File: config.mk
export PLATFORM = ihp-sg13g2
export DESIGN_NAME = piso_serializer_mc
export DESIGN_NICKNAME = d
export VERILOG_FILES = /design/src/rtl/serdes_pkg.sv /design/src/rtl/sync_fifo_fwft.sv /design/src/rtl/piso_serializer_mc.sv
export SDC_FILE = /design/constraint.sdc
export NUM_CORES = 1
export LEC_CHECK = 0
export BUFFER_PORTS_ARGS = -buffer_cell sg13g2_buf_4
export CORE_ASPECT_RATIO = 0.75
export CORE_MARGIN = 20
export CORE_UTILIZATION = 30
export DETAILED_ROUTE_END_ITERATION = 12
export MAX_ROUTING_LAYER = Metal4
export REMOVE_ABC_BUFFERS = 1
export SYNTH_ARGS = -nofsm -noshare
export SYNTH_HDL_FRONTEND = slang
export SYNTH_SLANG_ARGS = --single-unit
File: constraint.sdc
create_clock -name clk -period 1.1 [get_ports clk]
set_clock_uncertainty 0.2 [all_clocks]
set_input_delay 0.22 -clock clk [delete_from_list [all_inputs] [get_ports clk]]
set_output_delay 0.22 -clock clk [all_outputs]
set_load 0.03 [all_outputs]
File: src/rtl/serdes_pkg.sv
// rtl/serdes_pkg.sv - shared types and TMDS control tokens for the serializer
package serdes_pkg;

  // TMDS control-period tokens; CTRL_00 is the default idle word.
  localparam logic [9:0] CTRL_00 = 10'b1101010100;
  localparam logic [9:0] CTRL_01 = 10'b0010101011;
  localparam logic [9:0] CTRL_10 = 10'b0101010100;
  localparam logic [9:0] CTRL_11 = 10'b1010101011;

  typedef enum logic {
    IDLE = 1'b0,
    RUN  = 1'b1
  } state_t;

endpackage

File: src/rtl/sync_fifo_fwft.sv
// rtl/sync_fifo_fwft.sv - first-word-fall-through synchronous FIFO
module sync_fifo_fwft #(
  parameter int WIDTH = 30,
  parameter int DEPTH = 4
) (
  input  logic                       clk,
  input  logic                       rst_n,
  input  logic                       wr_en,
  input  logic [WIDTH-1:0]           wr_data,
  input  logic                       rd_en,
  output logic [WIDTH-1:0]           rd_data,
  output logic [$clog2(DEPTH):0]     level,
  output logic                       full,
  output logic                       empty
);

  localparam int AW = $clog2(DEPTH);
  localparam int LW = AW + 1;

  logic [WIDTH-1:0] mem [DEPTH];
  logic [AW-1:0]    wr_ptr;
  logic [AW-1:0]    rd_ptr;
  logic             push;
  logic             pop;

  assign full    = (level == LW'(DEPTH));
  assign empty   = (level == '0);
  assign push    = wr_en && !full;
  assign pop     = rd_en && !empty;
  assign rd_data = mem[rd_ptr];

  // Storage write; contents need no reset since level gates every read.
  always_ff @(posedge clk) begin
    if (push) begin
      mem[wr_ptr] <= wr_data;
    end
  end

  // Pointers wrap naturally (depth is a power of two); level tracks occupancy.
  always_ff @(posedge clk or negedge rst_n) begin
    if (!rst_n) begin
      wr_ptr <= '0;
      rd_ptr <= '0;
      level  <= '0;
    end else begin
      if (push) wr_ptr <= wr_ptr + AW'(1);
      if (pop)  rd_ptr <= rd_ptr + AW'(1);
      case ({push, pop})
        2'b10:   level <= level + LW'(1);
        2'b01:   level <= level - LW'(1);
        default: level <= level;
      endcase
    end
  end

endmodule

File: src/rtl/piso_serializer_mc.sv
// rtl/piso_serializer_mc.sv - multi-lane parallel-to-serial converter with idle fill
module piso_serializer_mc
  import serdes_pkg::*;
#(
  parameter int                    DATA_WIDTH = 10,
  parameter int                    CHANNELS   = 3,
  parameter int                    FIFO_DEPTH = 4,
  parameter logic [DATA_WIDTH-1:0] IDLE_WORD  = CTRL_00,
  parameter bit                    MSB_FIRST  = 1'b0
) (
  input  logic                             clk,
  input  logic                             rst_n,
  input  logic [CHANNELS*DATA_WIDTH-1:0]   in_data,
  input  logic                             in_valid,
  output logic                             in_ready,
  input  logic                             enable,
  output logic [CHANNELS-1:0]              dout_p,
  output logic [CHANNELS-1:0]              dout_n,
  output logic                             word_strobe,
  output logic                             underflow,
  output logic [$clog2(FIFO_DEPTH):0]      fifo_level
);

  localparam int                WORD_W   = CHANNELS * DATA_WIDTH;
  localparam int                CNT_W    = $clog2(DATA_WIDTH);
  localparam logic [CNT_W-1:0]  LAST_BIT = CNT_W'(DATA_WIDTH - 1);

  state_t                                  state;
  state_t                                  state_nxt;
  logic [CNT_W-1:0]                        bit_cnt;
  logic [CHANNELS-1:0][DATA_WIDTH-1:0]     shreg;
  logic [CHANNELS-1:0][DATA_WIDTH-1:0]     shreg_nxt;
  logic [CHANNELS-1:0]                     dout_nxt;
  logic [DATA_WIDTH-1:0]                   lane_src;
  logic [WORD_W-1:0]                       fifo_head;
  logic [WORD_W-1:0]                       load_word;
  logic                                    fifo_full;
  logic                                    fifo_empty;
  logic                                    load;
  logic                                    last;
  logic                                    pop;

  assign in_ready  = !fifo_full;
  assign load      = (state == RUN) && (bit_cnt == '0);
  assign last      = (bit_cnt == LAST_BIT);
  assign pop       = load && !fifo_empty;
  assign load_word = fifo_empty ? {CHANNELS{IDLE_WORD}} : fifo_head;

  sync_fifo_fwft #(
    .WIDTH (WORD_W),
    .DEPTH (FIFO_DEPTH)
  ) u_fifo (
    .clk     (clk),
    .rst_n   (rst_n),
    .wr_en   (in_valid && in_ready),
    .wr_data (in_data),
    .rd_en   (pop),
    .rd_data (fifo_head),
    .level   (fifo_level),
    .full    (fifo_full),
    .empty   (fifo_empty)
  );

  // Next state: enable is only honoured on the last bit so words never truncate.
  always_comb begin
    state_nxt = state;
    case (state)
      IDLE:    if (enable) state_nxt = RUN;
      RUN:     if (last && !enable) state_nxt = IDLE;
      default: state_nxt = IDLE;
    endcase
  end

  // Per-lane shift: load cycle takes the new word, other cycles consume shreg.
  always_comb begin
    shreg_nxt = shreg;
    dout_nxt  = dout_p;
    lane_src  = '0;
    if (state == RUN) begin
      for (int k = 0; k < CHANNELS; k++) begin
        lane_src     = load ? load_word[k*DATA_WIDTH +: DATA_WIDTH] : shreg[k];
        dout_nxt[k]  = MSB_FIRST ? lane_src[DATA_WIDTH-1] : lane_src[0];
        shreg_nxt[k] = MSB_FIRST ? (lane_src << 1) : (lane_src >> 1);
      end
    end
  end

  // State, counter, shifters and registered outputs.
  always_ff @(posedge clk or negedge rst_n) begin
    if (!rst_n) begin
      state       <= IDLE;
      bit_cnt     <= '0;
      shreg       <= '0;
      dout_p      <= '0;
      dout_n      <= '1;
      word_strobe <= 1'b0;
      underflow   <= 1'b0;
    end else begin
      state       <= state_nxt;
      bit_cnt     <= ((state == RUN) && !last) ? bit_cnt + CNT_W'(1) : '0;
      shreg       <= shreg_nxt;
      dout_p      <= dout_nxt;
      dout_n      <= ~dout_nxt;
      word_strobe <= load;
      underflow   <= load && fifo_empty;
    end
  end

endmodule

* After elaboration in Yosys (flattened, before gate mapping)
Memories as Yosys holds them, arrays and structs flattened.
Cells that the tools add are included.
** Word-level totals
- Flip-flop bits (word level) :: 47
- Memories kept :: 1
- Logic and storage cells :: 51
- Bits in writable memories :: 120
- Output and inout bits :: 12
** Cells by class
- Reductions and logical operators :: 15
- Add/sub/neg operators :: 5
- Equal/unequal tests :: 4
- Bitwise gates (word level) :: 2
- Muxes and demuxes :: 12
** Memories
- u_fifo.mem :: words 4, width 30, rd ports 1, clocked after Yosys merged registers in 0, wr ports 1, line sync_fifo_fwft.sv:20 : logic [WIDTH-1:0] mem [DEPTH];
** Operators with widths (number)
- 10-bit two-way mux :: 3
- 30-bit two-way mux :: 1
- 1-bit logical AND :: 8
- 3-bit case mux with 2 select lines :: 1
- 2-bit by 1-bit adder with 2-bit output (second input constant) :: 2
- 4-bit by 1-bit adder with 4-bit output (second input constant) :: 1
- 4-bit equality test (second input constant) :: 1
- 1-bit zero test :: 4
- 4-bit zero test :: 1
- 1-bit two-way mux :: 4
- 4-bit two-way mux :: 1
- 3-bit by 1-bit adder with 3-bit output (second input constant) :: 1
- 3-bit equality test (second input constant) :: 1
- 3-bit zero test :: 1
- 3-bit two-way mux :: 1
- 3-bit NOT :: 1
- 3-bit by 1-bit subtractor with 3-bit output (second input constant) :: 1
- 2-bit by 1-bit equality test with 1-bit output (second input constant) :: 1
- 2-bit equality test (second input constant) :: 1
- 1-bit case mux with 2 select lines :: 1
- 2-bit nonzero test :: 1
- 1-bit NOT :: 1

* Depth between registers and ports, before layout
Gate-level depths: netlist (run 1).
- Word-level depth :: 6
- Depth in mapped cells :: 7
- Depth with buffers taken out :: 5

* Modules after synthesis
Synthesis (run 1) repeated with hierarchy kept, for this count alone.
** Second synthesis, totals
- Cell total of the unflattened synthesis :: 550
- Area, all modules :: 13925.5 µm²
** Modules (own cells, without submodules)
- sync_fifo_fwft :: times used 1, area an instance 10505.4 µm², sequential area each 6221.6 µm², cells each 344
- piso_serializer_mc :: times used 1, area an instance 3420.1 µm², sequential area each 1959.6 µm², cells each 206

* Least setup slack after synthesis (run 1)
OpenSTA, ideal clock, no wires.
- Kind :: register -> register
- From :: register u_fifo.level[0]
- To :: memory u_fifo.mem[2][0]
- Library setup time :: 0.122 ns
- Path buffers :: 3
- Period minus slack after synthesis :: 1.418 ns
- Required time :: 0.778 ns
- Stages on the path, launching flop included :: 8
- Setup slack :: -0.318 ns
- Data arrival time :: 1.096 ns
- Path through :: dfrbpq_1 > buf_8 > nor2_2 > nand2_1 > nand4_1 > buf_2 > buf_8 > mux2_1
** On the way
- Cells in the longest elaborated chain, start to end :: 6
** RTL lines
- start: declaration :: line sync_fifo_fwft.sv:12 : output logic [$clog2(DEPTH):0] level,
- start signal: assignment :: line sync_fifo_fwft.sv:49 : 2'b10: level <= level + LW'(1);
- start signal: assignment :: line sync_fifo_fwft.sv:50 : 2'b01: level <= level - LW'(1);
- start signal: assignment :: line sync_fifo_fwft.sv:51 : default: level <= level;
- 3-bit equality test * :: line sync_fifo_fwft.sv:26 : assign full = (level == LW'(DEPTH));
- 1-bit zero test * :: line piso_serializer_mc.sv:43 : assign in_ready = !fifo_full;
- via in_ready :: line piso_serializer_mc.sv:15 : output logic in_ready,
- 1-bit logical AND :: line piso_serializer_mc.sv:55 : .wr_en (in_valid && in_ready),
- 1-bit logical AND * :: line sync_fifo_fwft.sv:28 : assign push = wr_en && !full;
- 1-bit two-way mux * :: line sync_fifo_fwft.sv:34 : if (push) begin
- 1-bit two-way mux (implied by the code) * :: line sync_fifo_fwft.sv:35 : mem[wr_ptr] <= wr_data;
- end: declaration :: line sync_fifo_fwft.sv:20
Mark *: on every way through the listed nets, which the timed path passes. The rest lies on a longest branch.

* Final worst setup path (run 1)
- From :: register u_fifo.level[2]
- To :: memory u_fifo.mem[0][4]
** On the way
- Cells in the longest elaborated chain, start to end :: 6
** RTL lines (line)
- 3-bit equality test * :: sync_fifo_fwft.sv:26
- 1-bit zero test * :: sync_fifo_fwft.sv:28, piso_serializer_mc.sv:43
- 1-bit logical AND :: piso_serializer_mc.sv:55
- 1-bit logical AND * :: sync_fifo_fwft.sv:28
- 1-bit two-way mux * :: sync_fifo_fwft.sv:34
- 1-bit two-way mux (implied by the code) * :: sync_fifo_fwft.sv:35
Every way passes the cells marked *; elsewhere a longest branch is shown, timed or not.

==> impl_metrics.py, run 1 <==
metrics = {
    "detailed_routing": {
        "ant_nets": 0,
        "wl_um": 25210,
        "wire_per_inst_um": 27.83,
        "drt_first_pass_iters": 4,
        "drt_iter0_drc": 122,
        "drc": 0,
        "vias": 4980,
        "post_drt_via_cell_ratio": 5.497,
    },
    "logic_synthesis": {
        "synthCells": 549,
        "synth_area_um2": 13870,
        "synth_top_cells_by_area": "dfrbpq_1 59%, mux2_1 16%, mux4_1 8.2%",
        "avgSynthCellArea_um2": 25.27,
        "synth-seq-cells": 167,
        "yosysMostFrequentCell": "dfrbpq_1",
        "synth-warning-count": 1,
        "seq_area_frac_synth_pct": 58.96,
        "synth_cell_types": 32,
        "synth_common_cells": "167 x dfrbpq_1, 121 x mux2_1, 33 x nor2_1, 30 x mux4_1, 26 x nand3_1",
        "synthFlopType": "dfrbpq_1",
        "synth_top_area_cell": "dfrbpq_1",
        "synth_top_area_share_pct": 58.96,
    },
    "timing": {
        "drv_fanout": 1,
        "rsz0062_at_grt": "true",
        "slew_headroom_pct": 89.88,
        "whs_ns": -0.03125,
        "layout_setup_ws_ns": -0.1986,
        "finalHoldViolCount": 1,
        "slew_viol_final": 0,
        "fmax_mhz": 770.1,
        "post-route-period-util_pct": 118.1,
        "setup_viol": 164,
        "finalCriticalPeriod_ns": 1.299,
        "tightestPinTransition_ns": 0.2538,
        "fin_setup_tns_ns": -21.16,
    },
    "worst_setup_path": {
        "crit_path_start_kind": "flop",
        "cp_max_fo": 7,
        "r2r-end": "u_fifo.mem[0][4]",
        "crit_chain": "buf_8, inv_8, o21ai_1, nor3_2, buf_8, buf_16, mux2_1",
        "crit_family": "buffers and inverters",
        "rrSetupSlack_ns": -0.20,
        "worstReg2RegStart": "u_fifo.level[2]",
        "crit_arrival_ns": 1.35,
        "r2r_cells": 7,
        "required_ns": 1.15,
        "cp_common_cell": "buf_8",
        "endpoint_kind": "flop",
        "cpPeakStageDelay_ns": 0.22,
        "crit_buf_inv": 4,
        "slowest_stage": "dfrbpq_2",
        "worstSetupPathType": "reg -> reg",
    },
    "global_routing": {
        "track_usage_pct": 7.190,
        "antenna_found_initial": 0,
        "grt_pass1_vias": 5704,
        "grt_overflow": 0,
        "grt_start_max_net_pins": 17,
        "grt_pass1_wl_um": 39290,
    },
    "finish": {
        "final_nets": 935,
        "final_core_util_pct": 44.32,
        "stdcell_count": 906,
        "antenna_cells": 0,
        "drive_gt1_share_pct": 25.28,
        "final_cell_area_um2": 19950,
        "area_growth_pct": 43.82,
    },
    "floorplan": {
        "die_w_um": 288.3,
        "dieArea_um2": 65230,
        "ios": 46,
        "taps": 0,
        "initial_utilization_pct": 30.81,
        "rows": 48,
        "die_height_um": 226.2,
        "core_area_um2": 45030,
    },
    "clock_network": {
        "cts.sinks": 167,
        "cts_hold_buf": 32,
        "cts_buffers": 49,
        "root_buffer": "buf_8",
        "clkLatencyLatePin_ns": 0.37,
        "clock_path_buffers": 3,
        "cts_tree": "done",
        "htree_num_levels": 5,
        "clkTransAtPathRegs_ns": 0.03,
    },
    "placement": {
        "post-dp-hpwl_um": 17840,
        "placed_area_um2": 16290,
        "gp_congestion": 0.6088,
        "dp.cells": 773,
        "io_buffers": 45,
    },
    "power_and_ir_drop": {
        "p_switching_w": 0.006820,
        "power.density_nw_per_um2": 1528,
        "p_int_w": 0.02366,
        "seqPwrFrac_pct": 44.4,
        "ir_drop_mv": 31.65,
        "clockPowerShare_pct": 20.8,
        "netSwitchingFraction_pct": 22.37,
        "leakage_nw": 1777,
        "pwr-share-comb_pct": 34.9,
    },
    "min_path": {
        "hold_path_end": "u_fifo.wr_ptr[0]",
        "hp-class": "in -> reg",
        "min-delay-start": "in_valid",
        "worstHoldPathCells": 4,
    },
    "run_status": {
        "violations": "negative hold slack, max-fanout violations, negative setup slack",
        "status": "complete, but fails checks",
    },
    "run": {
        "max_cap_viol_count": 0,
    },
}
[cells by family (layout without fill, tap and decap cells)]
family                    after synthesis  after routing  synth area share [%]
other                                   1            120               0.05231
and+or+nand+nor                       116            116                 7.088
muxes                                 151            151                 24.06
AOI/OAI and AO/OA                      51             51                 4.197
xor gates and xnor gates                6              6                0.6277
buffers and inverters                  57            295                 5.009
DFF                                   167            167                 58.96
[sequential cells by signal, summed over array words and instances (netlist names)]
register       cells
dout_n             3
state              1
underflow          1
shreg             27
u_fifo.rd_ptr      2
bit_cnt            4
word_strobe        1
dout_p             3
u_fifo.wr_ptr      2
u_fifo.mem       120
u_fifo.level       3
[power by group through the flow]
stage               logic (W)  registers (W)  clock network [W]
detailed placement    0.00816         0.0135                  0
global route           0.0113         0.0138            0.00667
global placement      0.00805         0.0135                  0
CTS                    0.0101         0.0135            0.00640
finish                 0.0106         0.0135            0.00634
floorplan             0.00488         0.0136                  0
[worst register-to-register path: stages (launching register included)]
cell and delay (ns):
dfrbpq_2 0.22, buf_8 0.09, inv_8 0.02, o21ai_1 0.10, nor3_2 0.16, buf_8 0.15
buf_16 0.09, mux2_1 0.15
[stage by stage]
step / power (W) / worst slack, ns
6_report: 0.03048 / -0.1986
5_1_grt: 0.03178 / -0.2725
4_1_cts: 0.02998 / -0.2189
3_5_place_dp: 0.02171 / -0.2385
3_3_place_gp: 0.02153 / -0.2358
2_1_floorplan: 0.01849 / -1.423
[timing repair]
item                                   in CTS  in global routing
endpoints found under the hold margin     132                  1
gates resized for setup                   112                 32
setup endpoints to repair                 166                173
setup buffers                              40                 18
pin swaps                                  41                 26
[worst max path at each step]
stage               slack [ns]             from  cells past startpoint                 to
global placement         -0.24         in_valid                      7  u_fifo.mem[1][18]
detailed placement       -0.24         in_valid                      7   u_fifo.mem[1][7]
CTS                      -0.22  u_fifo.level[1]                      2      fifo_level[1]
finish                   -0.20  u_fifo.level[2]                      7   u_fifo.mem[0][4]
global route             -0.27  u_fifo.level[2]                      6  u_fifo.mem[1][25]
floorplan                -1.42  u_fifo.level[0]                      4   u_fifo.mem[2][0]
[placed cells by master (no fill, tap or decap), types with 16 or more instances in the layout]
cell type,netlist,final
a221oi_1,20,20
buf_1,9,59
buf_16,0,44
buf_2,17,17
buf_4,5,37
buf_8,14,87
dfrbpq_1,167,158
dlygate4sd3_1,0,32
mux2_1,121,121
mux4_1,30,30
nand2_2,1,19
nand2b_1,16,16
nand3_1,26,26
nor2_1,33,31
o21ai_1,25,25
tiehi,1,120
[cell type report]
class	count	area, um^2
Inverter	12	88.91
Sequential cell	167	8197
Multi-Input combinational cell	324	5069
Clock buffer	49	1504
Tie cell	120	870.9
Timing Repair Buffer	227	4186
Fill cell	2483	25070
Clock inverter	7	38.10
[layer usage]
metal | vias to the layer above | GRT usage [%] | routed length (um)
Metal1 | 2739 | - | -
Metal2 | 2216 | 11.65 | 12930
Metal3 | 25 | 9.297 | 12200
Metal4 | 0 | 0 | 84
Metal5 | - | - | 0
Note: power is estimated with default switching activity, not from simulation.
==> run 2, diff against run 1 <==
- REMOVE_ABC_BUFFERS: 1 -> unset
==> impl_metrics.py, run 2 (synthesized netlist as in run 1, its figures left out) <==
metrics = {
    "run_status": {
        "status": "complete, but fails checks",
        "violations": "negative hold slack, max-fanout violations, negative setup slack",
    },
    "global_routing": {
        "grt_pass1_wl_um": 38140,
        "grt_overflow": 0,
        "track_usage_pct": 7.021,
        "antenna_found_initial": 0,
        "grt_pass1_vias": 5517,
        "grt_start_max_net_pins": 17,
    },
    "min_path": {
        "min-delay-start": "in_valid",
        "hold_path_end": "u_fifo.wr_ptr[0]",
        "hp-class": "in -> reg",
        "worstHoldPathCells": 4,
    },
    "finish": {
        "area_growth_pct": 43.02,
        "layout_commonest_cell": "dfrbpq_1",
        "nFillCells": 2528,
        "largest_reg_flops": 120,
        "drive_gt1_share_pct": 26.45,
        "final_nets": 939,
        "top_register": "u_fifo.mem",
        "antenna_cells": 0,
        "layout_common_cells": "156 x dfrbpq_1, 121 x mux2_1, 120 x tiehi",
        "top_regs": "u_fifo.mem x120, shreg x27, bit_cnt x4",
        "final_cell_area_um2": 19840,
        "final_core_util_pct": 44.07,
        "stdcell_count": 911,
    },
    "clock_network": {
        "cts_buffers": 49,
        "clkTransAtPathRegs_ns": 0.03,
        "cts_hold_buf": 32,
        "clock_path_buffers": 3,
        "root_buffer": "buf_8",
        "htree_num_levels": 5,
        "cts.sinks": 167,
        "clkLatencyLatePin_ns": 0.38,
        "cts_tree": "done",
    },
    "worst_setup_path": {
        "slowest_stage": "dfrbpq_2",
        "r2r_cells": 8,
        "crit_path_start_kind": "flop",
        "r2r-end": "u_fifo.mem[0][25]",
        "crit_arrival_ns": 1.38,
        "crit_chain": "buf_8, buf_16, inv_8, o21ai_1, nor3_2, buf_8, buf_16, mux2_1",
        "cp_max_fo": 8,
        "rrSetupSlack_ns": -0.22,
        "worstSetupPathType": "reg -> reg",
        "endpoint_kind": "flop",
        "worstReg2RegStart": "u_fifo.level[2]",
        "cpPeakStageDelay_ns": 0.20,
        "required_ns": 1.16,
    },
    "timing": {
        "finalHoldViolCount": 1,
        "whs_ns": -0.05477,
        "drv_fanout": 1,
        "slew_headroom_pct": 91.29,
        "setup_viol": 160,
        "rsz0062_at_grt": "true",
        "fin_setup_tns_ns": -21.61,
        "layout_setup_ws_ns": -0.2232,
        "finalCriticalPeriod_ns": 1.323,
        "post-route-period-util_pct": 120.3,
        "slew_viol_final": 0,
        "tightestPinTransition_ns": 0.2185,
        "fmax_mhz": 755.8,
    },
    "detailed_routing": {
        "drc": 0,
        "drt_first_pass_iters": 4,
        "ant_nets": 0,
        "metal4_length_um": 107,
        "vias": 4949,
        "wire_per_inst_um": 27.08,
        "post_drt_via_cell_ratio": 5.432,
        "wl_um": 24670,
        "drt_iter0_drc": 145,
        "wl_metal3_um": 11830,
        "wl_metal2_um": 12740,
        "top_layer": "Metal4",
    },
    "run": {
        "max_cap_viol_count": 0,
    },
    "placement": {
        "placed_area_um2": 16450,
        "dp.cells": 787,
        "io_buffers": 45,
        "post-dp-hpwl_um": 17870,
        "gp_congestion": 0.5990,
    },
    "floorplan": {
        "taps": 0,
        "rows": 48,
        "die_height_um": 226.2,
        "die_w_um": 288.3,
        "dieArea_um2": 65230,
        "initial_utilization_pct": 30.81,
        "core_area_um2": 45030,
        "ios": 46,
    },
    "power_and_ir_drop": {
        "leakage_nw": 1774,
        "power.density_nw_per_um2": 1513,
        "ir_drop_mv": 24.79,
    },
}
## run 2: per-layer routing
metal   global-route usage, %  vias up
Metal2                  11.37     2167
Metal1                      -     2755
Metal3                  9.081       27
Metal4                      0        0
Metal5                      -        -
## run 2: final cells by class
type | instances | area, um^2 | area share (%)
sequential | 167 | 8201 | 41.33
multi-input combinational | 324 | 5080 | 25.60
timing repair buffer | 231 | 4053 | 20.43
clock buffer | 50 | 1511 | 7.616
tie | 120 | 870.9 | 4.389
inverter | 12 | 88.91 | 0.4480
clock inverter | 7 | 38.10 | 0.1920
## run 2: per-stage QoR
stage	power, W	setup WS (ns)
after floorplan	0.01904	-0.2106
after global placement	0.02160	-0.1706
after CTS	0.02959	-0.2237
after global routing	0.03134	-0.3075
final	0.03003	-0.2232
after detailed placement	0.02174	-0.1663
## run 2: worst max-delay path: cells and delay by family, from the launching register on
| kind | cells | cell delay [ns] |
|---|---|---|
| flip-flops | 1 | 0.20 |
| buffers and inverters | 5 | 0.42 |
| AO/OA/AOI/OAI | 1 | 0.08 |
| multiplexers | 1 | 0.16 |
| AND/OR/NAND/NOR | 1 | 0.14 |
## run 2: how the worst max path moves through the flow
stage | from | to | slack [ns] | cells after the start
after floorplan | u_fifo.level[0] | u_fifo.mem[0][0] | -0.21 | 6
after global placement | in_valid | u_fifo.mem[3][3] | -0.17 | 8
after detailed placement | u_fifo.level[2] | shreg[4] | -0.17 | 6
after CTS | u_fifo.level[0] | in_ready | -0.22 | 4
after global routing | u_fifo.level[2] | u_fifo.mem[0][25] | -0.31 | 8
final | u_fifo.level[2] | u_fifo.mem[0][25] | -0.22 | 8
## run 2: repair_timing
action	in CTS	in global routing
pin swaps	24	28
setup buffers	25	25
resized for setup	91	56
setup endpoints to repair	161	172
endpoints found under the hold margin	136	1
## run 2: report_power, final
part	switching (W)	internal [W]
combinational	0.00362	0.00660
clock	0.00201	0.00434
sequential	0.00103	0.0124
total	0.00665	0.0234
